[src/rtl/demo_scene_sequencer.sv]
// demo_scene_sequencer: frame-synchronous scheduler for the vga_control byte.
// Steps through a fixed scene table, dwelling FRAMES_PER_SCENE frames per scene,
// with pause/single-step and a manual passthrough mode. Every visible change
// lands on a frame_start so the pixel block never tears mid-frame.
//
// Build option: define DEMO_SEQ_BLANK_EN to insert BLANK_FRAMES black frames
// between scenes (blank=1 while the gap runs).
//
//   state   | meaning
//   --------+--------------------------------------------------------------
//   MANUAL  | vga_control follows manual_ctrl at each frame_start
//   PLAY    | counting frames, advancing scenes automatically
//   PAUSED  | frame count frozen; a step pulse advances one scene
//   BLANK   | inter-scene black gap (DEMO_SEQ_BLANK_EN builds only)

module demo_scene_sequencer #(
    parameter int NUM_SCENES       = 11,
    parameter int FRAMES_PER_SCENE = 120,
    parameter int BLANK_FRAMES     = 4
) (
    input  logic       clk,
    input  logic       rst_n,
    input  logic       frame_start,
    input  logic       run,
    input  logic       pause,
    input  logic       step,
    input  logic [7:0] manual_ctrl,
    output logic [7:0] vga_control,
    output logic [3:0] scene_idx,
    output logic       scene_change,
    output logic       blank
);

    typedef enum logic [1:0] {ST_MANUAL, ST_PLAY, ST_PAUSED, ST_BLANK} state_t;

    localparam logic [7:0] FPS_LAST   = 8'(FRAMES_PER_SCENE - 1);
    localparam logic [3:0] SCENE_LAST = 4'(NUM_SCENES - 1);

    // Out-of-range parameters would silently break the wrap and terminal counts.
    if (NUM_SCENES < 2 || NUM_SCENES > 16) begin : g_bad_num_scenes
        $error("NUM_SCENES out of range 2..16");
    end
    if (FRAMES_PER_SCENE < 1 || FRAMES_PER_SCENE > 255) begin : g_bad_fps
        $error("FRAMES_PER_SCENE out of range 1..255");
    end
    if (BLANK_FRAMES < 1 || BLANK_FRAMES > 255) begin : g_bad_blank
        $error("BLANK_FRAMES out of range 1..255");
    end

    // Bit4 stays 0 so the pixel block never runs its own loop; bit5 alternates the sprite.
    function automatic logic [7:0] scene_entry(input logic [3:0] i);
        return {2'b00, i[0], 1'b0, i};
    endfunction

    state_t     state_q, state_d;
    logic [7:0] vga_d;
    logic [3:0] scene_d, scene_next;
    logic [7:0] frame_cnt, frame_cnt_d;
    logic       change_d;
    logic       step_pending;
    logic       advance;

`ifdef DEMO_SEQ_BLANK_EN
    localparam logic [7:0] BLANK_LAST = 8'(BLANK_FRAMES - 1);
    logic [7:0] blank_cnt, blank_cnt_d;
    logic       blank_q, blank_d;
    logic       ret_paused, ret_paused_d;
    assign blank = blank_q;
`else
    assign blank = 1'b0;
`endif

    assign scene_next = (scene_idx == SCENE_LAST) ? 4'd0 : scene_idx + 4'd1;

    // Next-state and output decisions; nothing moves unless frame_start is sampled.
    always_comb begin
        state_d     = state_q;
        vga_d       = vga_control;
        scene_d     = scene_idx;
        frame_cnt_d = frame_cnt;
        change_d    = 1'b0;
        advance     = 1'b0;
`ifdef DEMO_SEQ_BLANK_EN
        blank_cnt_d  = blank_cnt;
        blank_d      = blank_q;
        ret_paused_d = ret_paused;
`endif
        if (frame_start) begin
            case (state_q)
                ST_MANUAL: begin
                    vga_d = manual_ctrl;
                    if (run) begin
                        state_d     = ST_PLAY;
                        vga_d       = scene_entry(scene_idx);
                        frame_cnt_d = 8'd0;
                        change_d    = 1'b1;
                    end
                end
                ST_PLAY: begin
                    if (!run) begin
                        state_d = ST_MANUAL;
                        vga_d   = manual_ctrl;
                    end else if (pause) begin
                        state_d = ST_PAUSED;
                    end else if (frame_cnt == FPS_LAST) begin
                        frame_cnt_d = 8'd0;
                        advance     = 1'b1;
                    end else begin
                        frame_cnt_d = frame_cnt + 8'd1;
                    end
                end
                ST_PAUSED: begin
                    if (!run) begin
                        state_d = ST_MANUAL;
                        vga_d   = manual_ctrl;
                    end else if (!pause) begin
                        state_d = ST_PLAY;
                    end else if (step_pending || step) begin
                        frame_cnt_d = 8'd0;
                        advance     = 1'b1;
                    end
                end
`ifdef DEMO_SEQ_BLANK_EN
                ST_BLANK: begin
                    if (!run) begin
                        state_d = ST_MANUAL;
                        blank_d = 1'b0;
                        vga_d   = manual_ctrl;
                    end else if (blank_cnt == BLANK_LAST) begin
                        vga_d       = scene_entry(scene_idx);
                        blank_d     = 1'b0;
                        change_d    = 1'b1;
                        blank_cnt_d = 8'd0;
                        state_d     = ret_paused ? ST_PAUSED : ST_PLAY;
                    end else begin
                        blank_cnt_d = blank_cnt + 8'd1;
                    end
                end
`endif
                default: state_d = ST_MANUAL;
            endcase

            if (advance) begin
                scene_d = scene_next;
`ifdef DEMO_SEQ_BLANK_EN
                // Old vga_control stays on the bus while blank masks it.
                blank_d      = 1'b1;
                blank_cnt_d  = 8'd0;
                ret_paused_d = (state_q == ST_PAUSED);
                state_d      = ST_BLANK;
`else
                vga_d    = scene_entry(scene_next);
                change_d = 1'b1;
`endif
            end
        end
    end

    // State and registered outputs; a step is remembered until the next frame boundary.
    always_ff @(posedge clk) begin
        if (!rst_n) begin
            state_q      <= ST_MANUAL;
            vga_control  <= 8'h00;
            scene_idx    <= 4'd0;
            frame_cnt    <= 8'd0;
            step_pending <= 1'b0;
            scene_change <= 1'b0;
`ifdef DEMO_SEQ_BLANK_EN
            blank_cnt  <= 8'd0;
            blank_q    <= 1'b0;
            ret_paused <= 1'b0;
`endif
        end else begin
            state_q      <= state_d;
            vga_control  <= vga_d;
            scene_idx    <= scene_d;
            frame_cnt    <= frame_cnt_d;
            scene_change <= change_d;
            step_pending <= frame_start ? 1'b0 : (step_pending | step);
`ifdef DEMO_SEQ_BLANK_EN
            blank_cnt  <= blank_cnt_d;
            blank_q    <= blank_d;
            ret_paused <= ret_paused_d;
`endif
        end
    end

endmodule

[config.mk]
export PLATFORM = asap7
export DESIGN_NAME = demo_scene_sequencer
export DESIGN_NICKNAME = d
export VERILOG_FILES = /design/src/rtl/demo_scene_sequencer.sv
export SDC_FILE = /design/constraint.sdc
export NUM_CORES = 1
export LEC_CHECK = 0
export ABC_AREA = 1
export BUFFER_PORTS_ARGS = -buffer_cell BUFx4_ASAP7_75t_R
export CORE_UTILIZATION = 60
export CORNER = WC
export CTS_BUF_LIST = BUFx8_ASAP7_75t_R BUFx16f_ASAP7_75t_R
export CTS_CLUSTER_DIAMETER = 20
export DETAILED_ROUTE_END_ITERATION = 8
export PLACE_DENSITY = 0.85
export SYNTH_ARGS = -nofsm -noshare
export SYNTH_HDL_FRONTEND = slang
export SYNTH_SLANG_ARGS = --single-unit
[constraint.sdc]
# times in ps, capacitances in fF
create_clock -name clk -period 1331 [get_ports clk]
set_clock_uncertainty 20 [all_clocks]
set_input_delay 66.55 -clock clk [delete_from_list [all_inputs] [get_ports clk]]
set_output_delay 66.55 -clock clk [all_outputs]
set_load 3 [all_outputs]
-- After elaboration in Yosys (flattened, before gate mapping)
Cells that the tools add are included.
- bits of input ports: 14
- output and inout port bits: 14
- register bits: 24
- logic and storage cells: 64
- reduce and logical (&&, ||, !) cells: 11
- equality and inequality tests: 13
- bitwise operators: 2
- multiplexer cells: 30
- $add $sub $neg: 2
- operator list (operator ; number):
    $mux 8 ; 10
    $pmux 8 s3 ; 1
    $pmux 8 s2 ; 1
    $ne 2x2->1 const B ; 6
    $mux 1 ; 10
    $mux 2 ; 5
    $add 8x1->8 const B ; 1
    $eq 8x7->1 const B ; 1
    $reduce_and 8->1 ; 1
    $ne 3x3->1 const B ; 2
    $pmux 2 s3 ; 1
    $reduce_bool 3->1 ; 2
    $add 4x1->4 const B ; 1
    $eq 4x4->1 const B ; 1
    $mux 4 ; 1
    $reduce_and 2->1 ; 2
    $reduce_and 4->1 ; 1
    $reduce_or 2->1 ; 2
    $ne 3x2->1 const B ; 1
    $reduce_and 3->1 ; 1
    $eq 2x1->1 const B ; 1
    $eq 2x2->1 const B ; 1
    $logic_not 2->1 ; 1
    $pmux 1 s2 ; 1
    other kinds (3) ; 3

-- Longest topological paths before layout
Gate-level depths: netlist (run 1).
- depth in word-level cells: 8
- depth in mapped cells: 8
- gate-level depth less buffers: 8

-- Least setup slack after synthesis (run 1)
OpenSTA, ideal clock, no wires.
- path type: register -> register
- start point: reg state_q[1]
- end point: reg vga_control[0]
- setup time: 29.9 ps
- required time: 1281.1 ps
- arrival time: 431.2 ps
- clock period less this slack: 481.2 ps
- buffers on the path: 0
- setup slack: 849.8 ps
- stages on the path, launching flop included: 9
- path through: DFFHQNx1 -> INVx2 -> NAND2x1 -> NOR2x1 -> OAI21x1 -> AOI21x1 -> INVx6 -> NOR2x1 -> NOR2x1
- cells in the longest elaborated chain, start to end: 5
- elaborated cells on any way between the ends: 11
- classes of those cells: eq/ne (3); mux (4); reduce/logical (4)
- RTL lines (item ; line ; text):
    start, declared ; 55 ; state_t state_q, state_d;
    start signal, assigned ; 174 ; state_q <= state_d;
    $eq 2x2->1 or $eq 2x1->1 (tied branches) ; 89 ; case (state_q)
    $pmux 1 s2 ; 89 ;
    $mux 1 ; 88 ; if (frame_start) begin
    $ne 3x2->1 (no source line) or $reduce_bool 3->1 (tied branches) ; n/a ;
    $reduce_and 3->1 (no source line) ; n/a ;
    end signal, assigned ; 175 ; vga_control <= vga_d;
    end, declared ; 28 ; output logic [7:0] vga_control,
Several ways; a longest one is shown, not always the timed one. The select of a mux whose other input is x is not followed.
A chain may end at the register's enable or synchronous reset.

-- Worst setup path in the final report (run 1)
- start point: reg state_q[1]
- end point: reg vga_control[2]
The elaborated chain is that of the path after synthesis.

==> summary.txt, run 1 <==
Finish
  • Antenna diodes: 0
  • Fillcell total: 218
  • Share of cells above drive strength 1: between 10% and 20%
  • Post-route cell area: ~29 um2
  • Final #Nets: 257
  • Multi-input logic area: 14.9 um2
  • Register Area: approximately 7.0 um2
  • P&R area growth vs syn: 17.9%

Floorplanning
  • Die area: 69.7 um2
  • Die width: 8.35 um
  • # rows: 23
  • Starting Density: 61.7%
  • Boundary Pins: 28
  • Chip height: about 8.4 um
  • Core area: 39.2 um2

CTS
  • H-tree levels: 1
  • CTS clk-pin slew, worst paths: between 20 and 30 ps
  • Root buffer cell: BUFx8
  • Latest clock arrival within the worst-skew pair: 65 ps
  • Clk sink count: 24
  • CTS Buf Count: 3
  • CTS resizes: 0
  • Count of hold-fix buffers inserted at cts: 0
  • Post-CTS Setup Inserts: 0
  • Clock Tree Buf Depth: 2
  • CTS tree: built

Critical path
  • CP arrival: between 500 and 600 ps
  • Slowest CP cell: DFFHQNx1
  • Worst-path maximum fanout: 9
  • CP endpoint kind: register
  • Worst EP required: 1357 ps
  • Top delay family on crit path: compound AO/OA/AOI/OAI gates
  • Crit path top cell by count: NOR2x1
  • Crit start category: register
  • Buf/Inv on CP: 2
  • Reg2reg start: state_q[1]$_SDFFE_PN0P_
  • Register-to-Register Path Depth: 8
  • Worst-path cell chain: INVx2, NAND2x1, NOR2x1, OAI21x1, AOI21x1, INVx6, NOR2x1, NOR2x1
  • Worst r2r dst: vga_control[2]$_SDFFE_PN0P_
  • Crit path kind: reg -> reg
  • CP Launch Point: state_q[1]$_SDFFE_PN0P_
  • Max stage delay on crit path: slightly above 100 ps
  • R2R setup slack: ~810 ps

STA
  • Slew HR: 43.3%
  • Finish-stage setup viols: 0
  • Final hold violation count: 0
  • RSZ-0062 raised after global routing: false
  • Sum of negative setup slack: 0 ps
  • Tmin final: 519 ps
  • Final Cycle Share: 39.0%
  • Fmax: 1.93 GHz
  • Tightest Pin Transition: 181 ps
  • Slew Limit Fails: 0

Synth
  • Top-count cell post-synth: INVx1
  • Synth cell count leaders: INVx1 (39), NOR2x1 (37), OAI21x1 (30)
  • Post-synth top area cell: DFFHQNx1
  • Syn_area_per_cell: 0.112 um2
  • Yosys cell types: 23
  • Gate Count Post-Synth: approximately 220
  • Synth Register Bits: 24
  • Ys Warns: 1
  • Netlist Area Pre-Place: 24.2 um2
  • Post-synth top area share: between 20% and 30%
  • Area contributors post-synth: DFFHQNx1 (29%), OAI21x1 (14%), NOR2x1 (13%)
  • Synth async-reset ratio: 0%
  • Register area share after synthesis: 28.9%
  • Post-synth top flop: DFFHQNx1
  • Net Count, Synth: 231

Pwr
  • Comb power frac: 30.0%
  • P_int: 0.0316 mW
  • Psw: 0.0142 mW
  • Clk network pwr share: between 20% and 30%
  • Power Dens Cells: approximately 1600 mW/mm2
  • Sw Ratio: 30.8%
  • VDD IR max: ~0.00066 V
  • LEAKAGE: 337 nW
  • Reg power frac: 41.2%

Worst hold path
  • Worst min-delay path class: in -> reg
  • Hold_sp: rst_n
  • Worst Hold Path Cells: 3
  • Min-Delay Endpoint: vga_control[7]$_SDFFE_PN0P_

Drt
  • Initial DRC Count: 28
  • Vias per cell: between 5 and 6
  • DR DRC count: 0
  • WL final: 379 um
  • Vias: 1686
  • Number of nets with antenna violations after routing: 0
  • DR pass1 iterations: 3
  • Routed wire per std cell: 1.32 um

Flow run
  • Max_cap viols: 0

GRT
  • Grt ovf: 0
  • Number of global-route vias before repair: 1640
  • First-pass GRT wire length: between 600 and 700 um
  • GRT Overall Usage: 7.48%
  • Pin count of the biggest net entering global routing: 14

Placed design
  • Area post-placement: 27.8 um2
  • DP HPWL: 313 um
  • RePlAce Congestion: 0.506
  • Port Buffers: 26

Status
  • Outcome: finished clean
power groups by stage:
stage | sequential, mW | clock [mW] | combinational (mW)
2_1_floorplan | 0.0195 | 0 | 0.0111
3_3_place_gp | 0.0195 | 0 | 0.0138
3_5_place_dp | 0.0196 | 0 | 0.0139
4_1_cts | 0.0190 | 0.0134 | 0.0139
5_1_grt | 0.0190 | 0.0140 | 0.0146
6_report | 0.0190 | 0.0133 | 0.0138
tightest hold or removal path, cell delays in order:
cell     delay [ps]
BUFx4            49
OAI21x1          17
NOR2x1           14
registers in the layout, indices dropped and copies added, names as in the netlist:
register,flops
frame_cnt,8
vga_control,8
scene_idx,4
state_q,2
scene_change,1
step_pending,1
cell type report:
class                      instances  share of cell area, %
clock buffer                       4                   2.45
timing repair buffer              26                   9.30
sequential                        24                   24.5
inverter                          42                   6.80
multi-input combinational        145                   52.1
tap                               46                   4.70
tie                                1                  0.153
metrics by stage:
stage	hold WS, ps	std cells	setup slack (ps)	power (mW)	utilization (%)
final	43.8	288	812	0.0461	72.7
after global routing	44.1	288	791	0.0475	72.7
after CTS	42.4	288	812	0.0464	72.7
after detailed placement	78.1	284	813	0.0334	70.9
after global placement	76.1	284	823	0.0333	70.9
after floorplan	72.4	217	850	0.0306	-
cell usage in the layout, fill, tap and decap left out:
cell type / instances
INVx6: 1
INVx1: 39
NOR2x1: 37
OR3x1: 3
NAND3x1: 3
AND3x1: 5
AOI21x1: 13
XOR2x2: 2
OAI21x1: 30
AOI22x1: 1
NOR3x1: 3
AND2x2: 7
NAND2x1: 28
AND4x1: 1
OA21x2: 1
DFFHQNx1: 24
XNOR2x2: 1
OA211x2: 3
TIELOx1: 1
BUFx8: 4
INVx2: 2
AO21x1: 6
BUFx4: 26
AOI211x1: 1
per-layer routing:
metal / track usage (%) / part of all wire (%) / wire length (um) / up-vias
M7: 0 / 0 / 0 / -
M6: 0 / 0 / 0 / 0
M5: 2.73 / 3.7 / 14 / 0
M4: 2.60 / 9.2 / 35 / 16
M3: 14.4 / 47 / 177 / 76
M2: 16.8 / 40 / 152 / 867
M1: - / - / - / 727
logic make-up (layout without fill, tap and decap cells):
logic type | after synthesis | count (layout) | synth area share (%)
AND/OR/NAND/NOR | 87 | 87 | 33.3
other | 1 | 1 | 0.181
buffers and inverters | 47 | 72 | 9.52
AO/OA/AOI/OAI | 55 | 55 | 26.1
flip-flops | 24 | 24 | 28.9
XOR/XNOR | 3 | 3 | 1.99
how the worst max path moves through the flow:
stage / end / cells after the start
2_1_floorplan: vga_control[0]$_SDFFE_PN0P_ / 8
3_3_place_gp: vga_control[5]$_SDFFE_PN0P_ / 8
3_5_place_dp: vga_control[3]$_SDFFE_PN0P_ / 8
4_1_cts: vga_control[2]$_SDFFE_PN0P_ / 8
5_1_grt: vga_control[2]$_SDFFE_PN0P_ / 8
6_report: vga_control[2]$_SDFFE_PN0P_ / 8
(Power assumes the default switching activity.)
==> run 2: changes to the inputs <==
--- a/config.mk
+++ b/config.mk
@@ -7,12 +7,12 @@
 export LEC_CHECK = 0
 export ABC_AREA = 1
 export BUFFER_PORTS_ARGS = -buffer_cell BUFx4_ASAP7_75t_R
-export CORE_UTILIZATION = 60
+export CORE_UTILIZATION = 57
 export CORNER = WC
 export CTS_BUF_LIST = BUFx8_ASAP7_75t_R BUFx16f_ASAP7_75t_R
 export CTS_CLUSTER_DIAMETER = 20
 export DETAILED_ROUTE_END_ITERATION = 8
-export PLACE_DENSITY = 0.85
+export PLACE_DENSITY = 0.81
 export SYNTH_ARGS = -nofsm -noshare
 export SYNTH_HDL_FRONTEND = slang
 export SYNTH_SLANG_ARGS = --single-unit
==> constraint.sdc (replaced) <==
# times in ps, capacitances in fF
create_clock -name clk -period 540 [get_ports clk]
set_clock_uncertainty 20 [all_clocks]
set_input_delay 27 -clock clk [delete_from_list [all_inputs] [get_ports clk]]
set_output_delay 27 -clock clk [all_outputs]
set_load 3 [all_outputs]
==> run 2 against run 1 <==
Effect of this change: clock power up 150%; count of clock-buffer cells in the layout unchanged; combinational power increased by 140%; worst setup slack worse by 740 ps; critical path type unchanged; largest cell class unchanged; highest routed layer unchanged.
==> summary.txt, run 2 (synthesis gave the netlist of run 1 again) <==
GRT
  • Number of global-route vias before repair: 1608 (-2.0%)
  • GRT Overall Usage: 7.18% (-0.30 points)
  • Pin count of the biggest net entering global routing: 14 (unchanged)
  • First-pass GRT wire length: 655 um (-2.7%)
  • Grt ovf: 0 (unchanged)

CTS
  • CTS tree: built
  • CTS clk-pin slew, worst paths: 26 ps (about the same)
  • Clock Tree Buf Depth: 2 (unchanged)
  • Clk sink count: 24 (unchanged)
  • Latest clock arrival within the worst-skew pair: 65 ps (about the same)
  • CTS Buf Count: 3 (unchanged)
  • Post-CTS Setup Inserts: 0 (unchanged)
  • Root buffer cell: BUFx8
  • CTS resizes: 0 (unchanged)
  • Count of hold-fix buffers inserted at cts: 0 (unchanged)
  • H-tree levels: 1 (unchanged)

Finish
  • P&R area growth vs syn: 18.5%
  • Share of cells above drive strength 1: 20.1% (+0.66 points)
  • Post-route cell area: 28.7 um2 (+0.51%)
  • Final #Nets: 259 (+0.78%)
  • Antenna diodes: 0 (unchanged)
  • Post-route insts no fill: 290 (+0.69%)
  • Most frequent cells in the layout: INVx1 (39), NOR2x1 (37), OAI21x1 (30), NAND2x1 (28), BUFx4 (26)
  • Fillcell total: 248 (+14%)
  • Biggest regs: frame_cnt: 8 flops, vga_control: 8 flops, scene_idx: 4 flops
  • Leading cell type in the layout, fill and taps excluded: INVx1

Placed design
  • DP HPWL: 309 um (-1.2%)
  • Area post-placement: 28.0 um2 (+0.52%)
  • Port Buffers: 26 (unchanged)
  • RePlAce Congestion: 0.500 (-1.2%)
  • Cells after DPL: 286 (+0.70%)

Critical path
  • Worst EP required: 568 ps (-789 ps)
  • Top delay family on crit path: simple AND/OR/NAND/NOR gates
  • Crit start category: register
  • CP endpoint kind: register
  • Slowest CP cell: DFFHQNx1
  • CP arrival: 497 ps (-47 ps)
  • Register-to-Register Path Depth: 7 (-1)
  • Worst-path maximum fanout: 7 (-2)
  • Reg2reg start: state_q[0]$_SDFFE_PN0P_
  • R2R setup slack: 71 ps (-741 ps)
  • Crit path top cell by count: NAND2x1
  • Buf/Inv on CP: 1 (-1)
  • Max stage delay on crit path: 107 ps (+3 ps)
  • Worst r2r dst: frame_cnt[5]$_SDFFE_PN0P_
  • Worst-path cell chain: INVx1, NAND2x1, AOI21x1, NOR3x1, NAND2x1, AO21x1, NOR2x1
  • Crit path kind: reg -> reg

STA
  • RSZ-0062 raised after global routing: false
  • Slew HR: 47.8% (+4.5 points)
  • Finish-stage setup viols: 0 (unchanged)
  • Hold slack: 4.27 ps (-39.5 ps)
  • Final hold violation count: 0 (unchanged)
  • Tightest Pin Transition: 167 ps (-14.3 ps)
  • Tmin final: 469 ps (-49.7 ps)
  • Fmax: 2.13 GHz (+11%)
  • Final Cycle Share: 86.9% (+48 points)
  • Slew Limit Fails: 0 (unchanged)
  • Sum of negative setup slack: 0 ps (unchanged)

Drt
  • WL final: 363 um (-4.2%)
  • DR pass1 iterations: 2 (-1)
  • Number of nets with antenna violations after routing: 0 (unchanged)
  • Vias: 1647 (-2.3%)
  • Routed wire per std cell: 1.25 um (-4.9%)
  • Initial DRC Count: 26 (-7.1%)
  • Vias per cell: 5.68 (-3.0%)
  • DR DRC count: 0 (unchanged)

Worst hold path
  • Min-Delay Endpoint: vga_control[7]$_SDFFE_PN0P_
  • Worst Hold Path Cells: 3 (unchanged)
  • Hold_sp: rst_n
  • Worst min-delay path class: in -> reg

Floorplanning
  • Die area: 72.5 um2 (+4.0%)
  • Boundary Pins: 28 (unchanged)
  • Chip height: 8.52 um (+2.0%)
  • # rows: 23 (unchanged)
  • Starting Density: 60.1% (-1.5 points)
  • Die width: 8.52 um (+2.0%)
  • Core area: 40.2 um2 (+2.6%)

Pwr
  • Power Dens Cells: 3940 mW/mm2 (+140%)
  • VDD IR max: 0.00184 V (+180%)
  • Total chip power: 0.113 mW (+150%)
  • LEAKAGE: 340 nW (+0.76%)

Flow run
  • Max_cap viols: 0 (unchanged)

Status
  • Outcome: finished clean
-- run 2: changes by cell type in the layout (fill, tap and decap cells not counted), sizes merged --
| cell | delta |
|---|---|
| BUF | +2 |
-- run 2: how the worst max path moves through the flow --
| stage | startpoint | endpoint | slack, ps | cells past startpoint |
|---|---|---|---|---|
| after floorplan | state_q[1]$_SDFFE_PN0P_ | vga_control[0]$_SDFFE_PN0P_ | 59 | 8 |
| after CTS | state_q[0]$_SDFFE_PN0P_ | frame_cnt[5]$_SDFFE_PN0P_ | 73 | 7 |
| after global routing | state_q[0]$_SDFFE_PN0P_ | frame_cnt[5]$_SDFFE_PN0P_ | 46 | 7 |
| final | state_q[0]$_SDFFE_PN0P_ | frame_cnt[5]$_SDFFE_PN0P_ | 71 | 7 |
| after global placement | state_q[0]$_SDFFE_PN0P_ | frame_cnt[5]$_SDFFE_PN0P_ | 79 | 7 |
| after detailed placement | state_q[0]$_SDFFE_PN0P_ | frame_cnt[5]$_SDFFE_PN0P_ | 70 | 7 |
-- run 2: stage by stage --
| step | setup WS (ps) | util (%) |
|---|---|---|
| 5_1_grt | 46.0 | 71.3 |
| 4_1_cts | 72.6 | 71.3 |
| 6_report | 70.9 | 71.3 |
| 2_1_floorplan | 58.8 | - |
| 3_3_place_gp | 78.8 | 69.5 |
| 3_5_place_dp | 69.8 | 69.5 |
-- run 2: power by group --
group	switching [mW]	internal, mW	leakage, nW	total, mW
sequential	0.00148	0.0451	63.5	0.0467
combinational	0.0203	0.0131	263	0.0337
clock	0.0130	0.0197	13.2	0.0327
total	0.0348	0.0779	340	0.113
-- run 2: tightest hold or removal path, stage by stage --
cell	delay (ps)
BUFx4	49
OAI21x1	16
NOR2x1	14
-- run 2: layout make-up --
type | instances | area, um2 | area share [%]
repair buffers | 28 | 2.80 | 9.76
clock buffers | 4 | 0.700 | 2.44
flip-flops and latches | 24 | 7.00 | 24.4
tie cells | 1 | 0.0437 | 0.153
well taps | 46 | 1.34 | 4.68
multi-input cells | 145 | 14.9 | 51.8
inverters | 42 | 1.94 | 6.76
-- run 2: routing by layer --
| metal | GRT usage, % | routed length, um |
|---|---|---|
| M3 | 14.1 | 173 |
| M4 | 2.56 | 29 |
| M2 | 15.7 | 148 |
| M7 | 0 | 0 |
| M6 | 0 | 0 |
| M5 | 2.63 | 11 |
==> run 3: changes to the inputs <==
--- a/config.mk
+++ b/config.mk
@@ -12,6 +12,7 @@
 export CTS_BUF_LIST = BUFx8_ASAP7_75t_R BUFx16f_ASAP7_75t_R
 export CTS_CLUSTER_DIAMETER = 20
 export DETAILED_ROUTE_END_ITERATION = 8
+export GPL_TIMING_DRIVEN = 0
 export PLACE_DENSITY = 0.81
 export SYNTH_ARGS = -nofsm -noshare
 export SYNTH_HDL_FRONTEND = slang
==> run 3 against run 2 <==
Effect of this change: count of clock-buffer cells in the layout is 1 lower; utilization is 0.11 points higher; critical path depth is 1 higher; wire length is 3.9% higher; sequential power hardly changed; cell area is 0.15% higher; critical endpoint is now vga_control[5]$_SDFFE_PN0P_; largest power group unchanged; highest routed layer unchanged.
==> summary.txt, run 3 (synthesis gave the netlist of run 1 again) <==
Status
  • Outcome: finished clean

CTS
  • Count of hold-fix buffers inserted at cts: 0 (unchanged)
  • CTS clk-pin slew, worst paths: 25 ps (about the same)
  • H-tree levels: 1 (unchanged)
  • CTS tree: built
  • Clk sink count: 24 (unchanged)
  • Latest clock arrival within the worst-skew pair: 64 ps (about the same)
  • CTS resizes: 0 (unchanged)
  • Post-CTS Setup Inserts: 0 (unchanged)
  • CTS Buf Count: 3 (unchanged)
  • Clock Tree Buf Depth: 2 (unchanged)
  • Root buffer cell: BUFx8

Worst hold path
  • Worst min-delay path class: in -> reg
  • Hold_sp: manual_ctrl[4]

Drt
  • Routed wire per std cell: 1.29 um (+3.1%)
  • Number of nets with antenna violations after routing: 0 (unchanged)
  • Initial DRC Count: 20 (-23%)
  • DR pass1 iterations: 3 (+1)
  • WL final: 377 um (+3.9%)
  • Vias per cell: 5.77 (+1.7%)
  • Vias: 1686 (+2.4%)
  • DR DRC count: 0 (unchanged)

Placed design
  • Port Buffers: 26 (unchanged)
  • Pre-CTS setup slack: 20.1 ps (-49.7 ps)
  • DP HPWL: 310 um (+0.45%)
  • Cells after DPL: 289 (+1.0%)
  • RePlAce Congestion: 0.501 (about the same)

Critical path
  • Crit path kind: reg -> reg
  • Slowest CP cell: DFFHQNx1
  • CP Launch Point: state_q[1]$_SDFFE_PN0P_
  • Crit path top cell by count: NOR2x1
  • CP endpoint kind: register
  • Worst-path cell chain: INVx2, NAND2x1, NOR2x1, OAI21x1, AOI21x1, INVx6, NOR2x1, NOR2x1
  • Reg2reg start: state_q[1]$_SDFFE_PN0P_
  • Top delay family on crit path: compound AO/OA/AOI/OAI gates
  • R2R setup slack: 24 ps (-47 ps)
  • CP arrival: 541 ps (+44 ps)
  • Max stage delay on crit path: 103 ps (-3 ps)
  • Buf/Inv on CP: 2 (+1)
  • Crit start category: register
  • Worst-path maximum fanout: 9 (+2)
  • Worst EP required: 565 ps (-3 ps)

Floorplanning
  • Boundary Pins: 28 (unchanged)
  • # rows: 23 (unchanged)
  • Die width: 8.52 um (unchanged)
  • Starting Density: 60.1% (unchanged)
  • Die area: 72.5 um2 (unchanged)
  • Chip height: 8.52 um (unchanged)
  • Core area: 40.2 um2 (unchanged)

Pwr
  • VDD IR max: 0.00204 V (+11%)
  • LEAKAGE: 342 nW (+0.63%)
  • Power Dens Cells: 3760 mW/mm2 (-4.6%)

Finish
  • Fillcell total: 227 (-8.5%)
  • Antenna diodes: 0 (unchanged)
  • Share of cells above drive strength 1: 20.7% (+0.65 points)
  • Most frequent cells in the layout: INVx1 (39), NOR2x1 (37), OAI21x1 (30), NAND2x1 (28), BUFx4 (26)
  • P&R area growth vs syn: 18.7%
  • Leading cell type in the layout, fill and taps excluded: INVx1
  • Biggest regs: frame_cnt: 8 flops, vga_control: 8 flops, scene_idx: 4 flops
  • Final #Nets: 262 (+1.2%)
  • Post-route insts no fill: 292 (+0.69%)

GRT
  • Pin count of the biggest net entering global routing: 13 (-1)
  • Number of global-route vias before repair: 1598 (-0.62%)
  • Grt ovf: 0 (unchanged)
  • GRT Overall Usage: 7.17% (-0.014 points)
  • First-pass GRT wire length: 650 um (-0.76%)

STA
  • Final hold violation count: 0 (unchanged)
  • Tightest Pin Transition: 181 ps (+13.9 ps)
  • Final Cycle Share: 95.6% (+8.7 points)
  • Tmin final: 516 ps (+47.2 ps)
  • Slew HR: 43.4% (-4.3 points)
  • Worst Setup Slack, final: 23.8 ps (-47.2 ps)
  • Finish-stage setup viols: 0 (unchanged)
  • Fmax: 1.94 GHz (-9.1%)
  • Slew Limit Fails: 0 (unchanged)
  • RSZ-0062 raised after global routing: false
  • Sum of negative setup slack: 0 ps (unchanged)

Flow run
  • Max_cap viols: 0 (unchanged)
run 3: path summary, 6_finish.rpt:
path	cells after the start	endpoint
hold / removal	5	vga_control[4]$_SDFFE_PN0P_
setup reg to reg	8	vga_control[5]$_SDFFE_PN0P_
hold reg to reg	1	frame_cnt[2]$_SDFFE_PN0P_
setup / recovery	8	vga_control[5]$_SDFFE_PN0P_
run 3: layer usage:
layer | vias up | wire [um] | GRT usage, %
M2 | 870 | 153 | 16.2
M5 | 0 | 11 | 2.06
M7 | - | 0 | 0
M6 | 0 | 0 | 0
M3 | 64 | 177 | 14.0
M4 | 16 | 35 | 2.62
M1 | 736 | - | -
run 3: cell type report:
| type | instances | area [um2] | share of cell area [%] |
|---|---|---|---|
| Clock buffer | 3 | 0.525 | 1.83 |
| Tie cell | 1 | 0.0437 | 0.152 |
| Multi-Input combinational cell | 145 | 14.9 | 51.7 |
| Sequential cell | 24 | 7.00 | 24.4 |
| Inverter | 42 | 1.94 | 6.75 |
| Buffer | 5 | 0.365 | 1.27 |
| Timing Repair Buffer | 26 | 2.65 | 9.24 |
| Tap cell | 46 | 1.34 | 4.67 |
run 3: per-stage QoR:
| stage | utilization [%] | cell area (um2) | total power, mW | hold WS (ps) |
|---|---|---|---|---|
| after global routing | 71.4 | 28.7 | 0.112 | 19.3 |
| after CTS | 71.4 | 28.7 | 0.109 | 17.3 |
| after detailed placement | 70.1 | 28.2 | 0.0826 | 77.1 |
| after global placement | 70.1 | 28.2 | 0.0823 | 76.8 |
| final | 71.4 | 28.7 | 0.108 | 18.0 |
| after floorplan | - | 24.2 | 0.0750 | 46.9 |
run 3: power breakdown:
part           switching [mW]  internal, mW  leakage (nW)
combinational          0.0205        0.0136           269
sequential            0.00149        0.0451          63.5
clock                  0.0121        0.0148          9.90
total                  0.0340        0.0736           342
run 3: worst min-delay path, delay by kind of cell:
family	cells	cell delay [ps]
buf+inv	2	47
simple gates	3	48
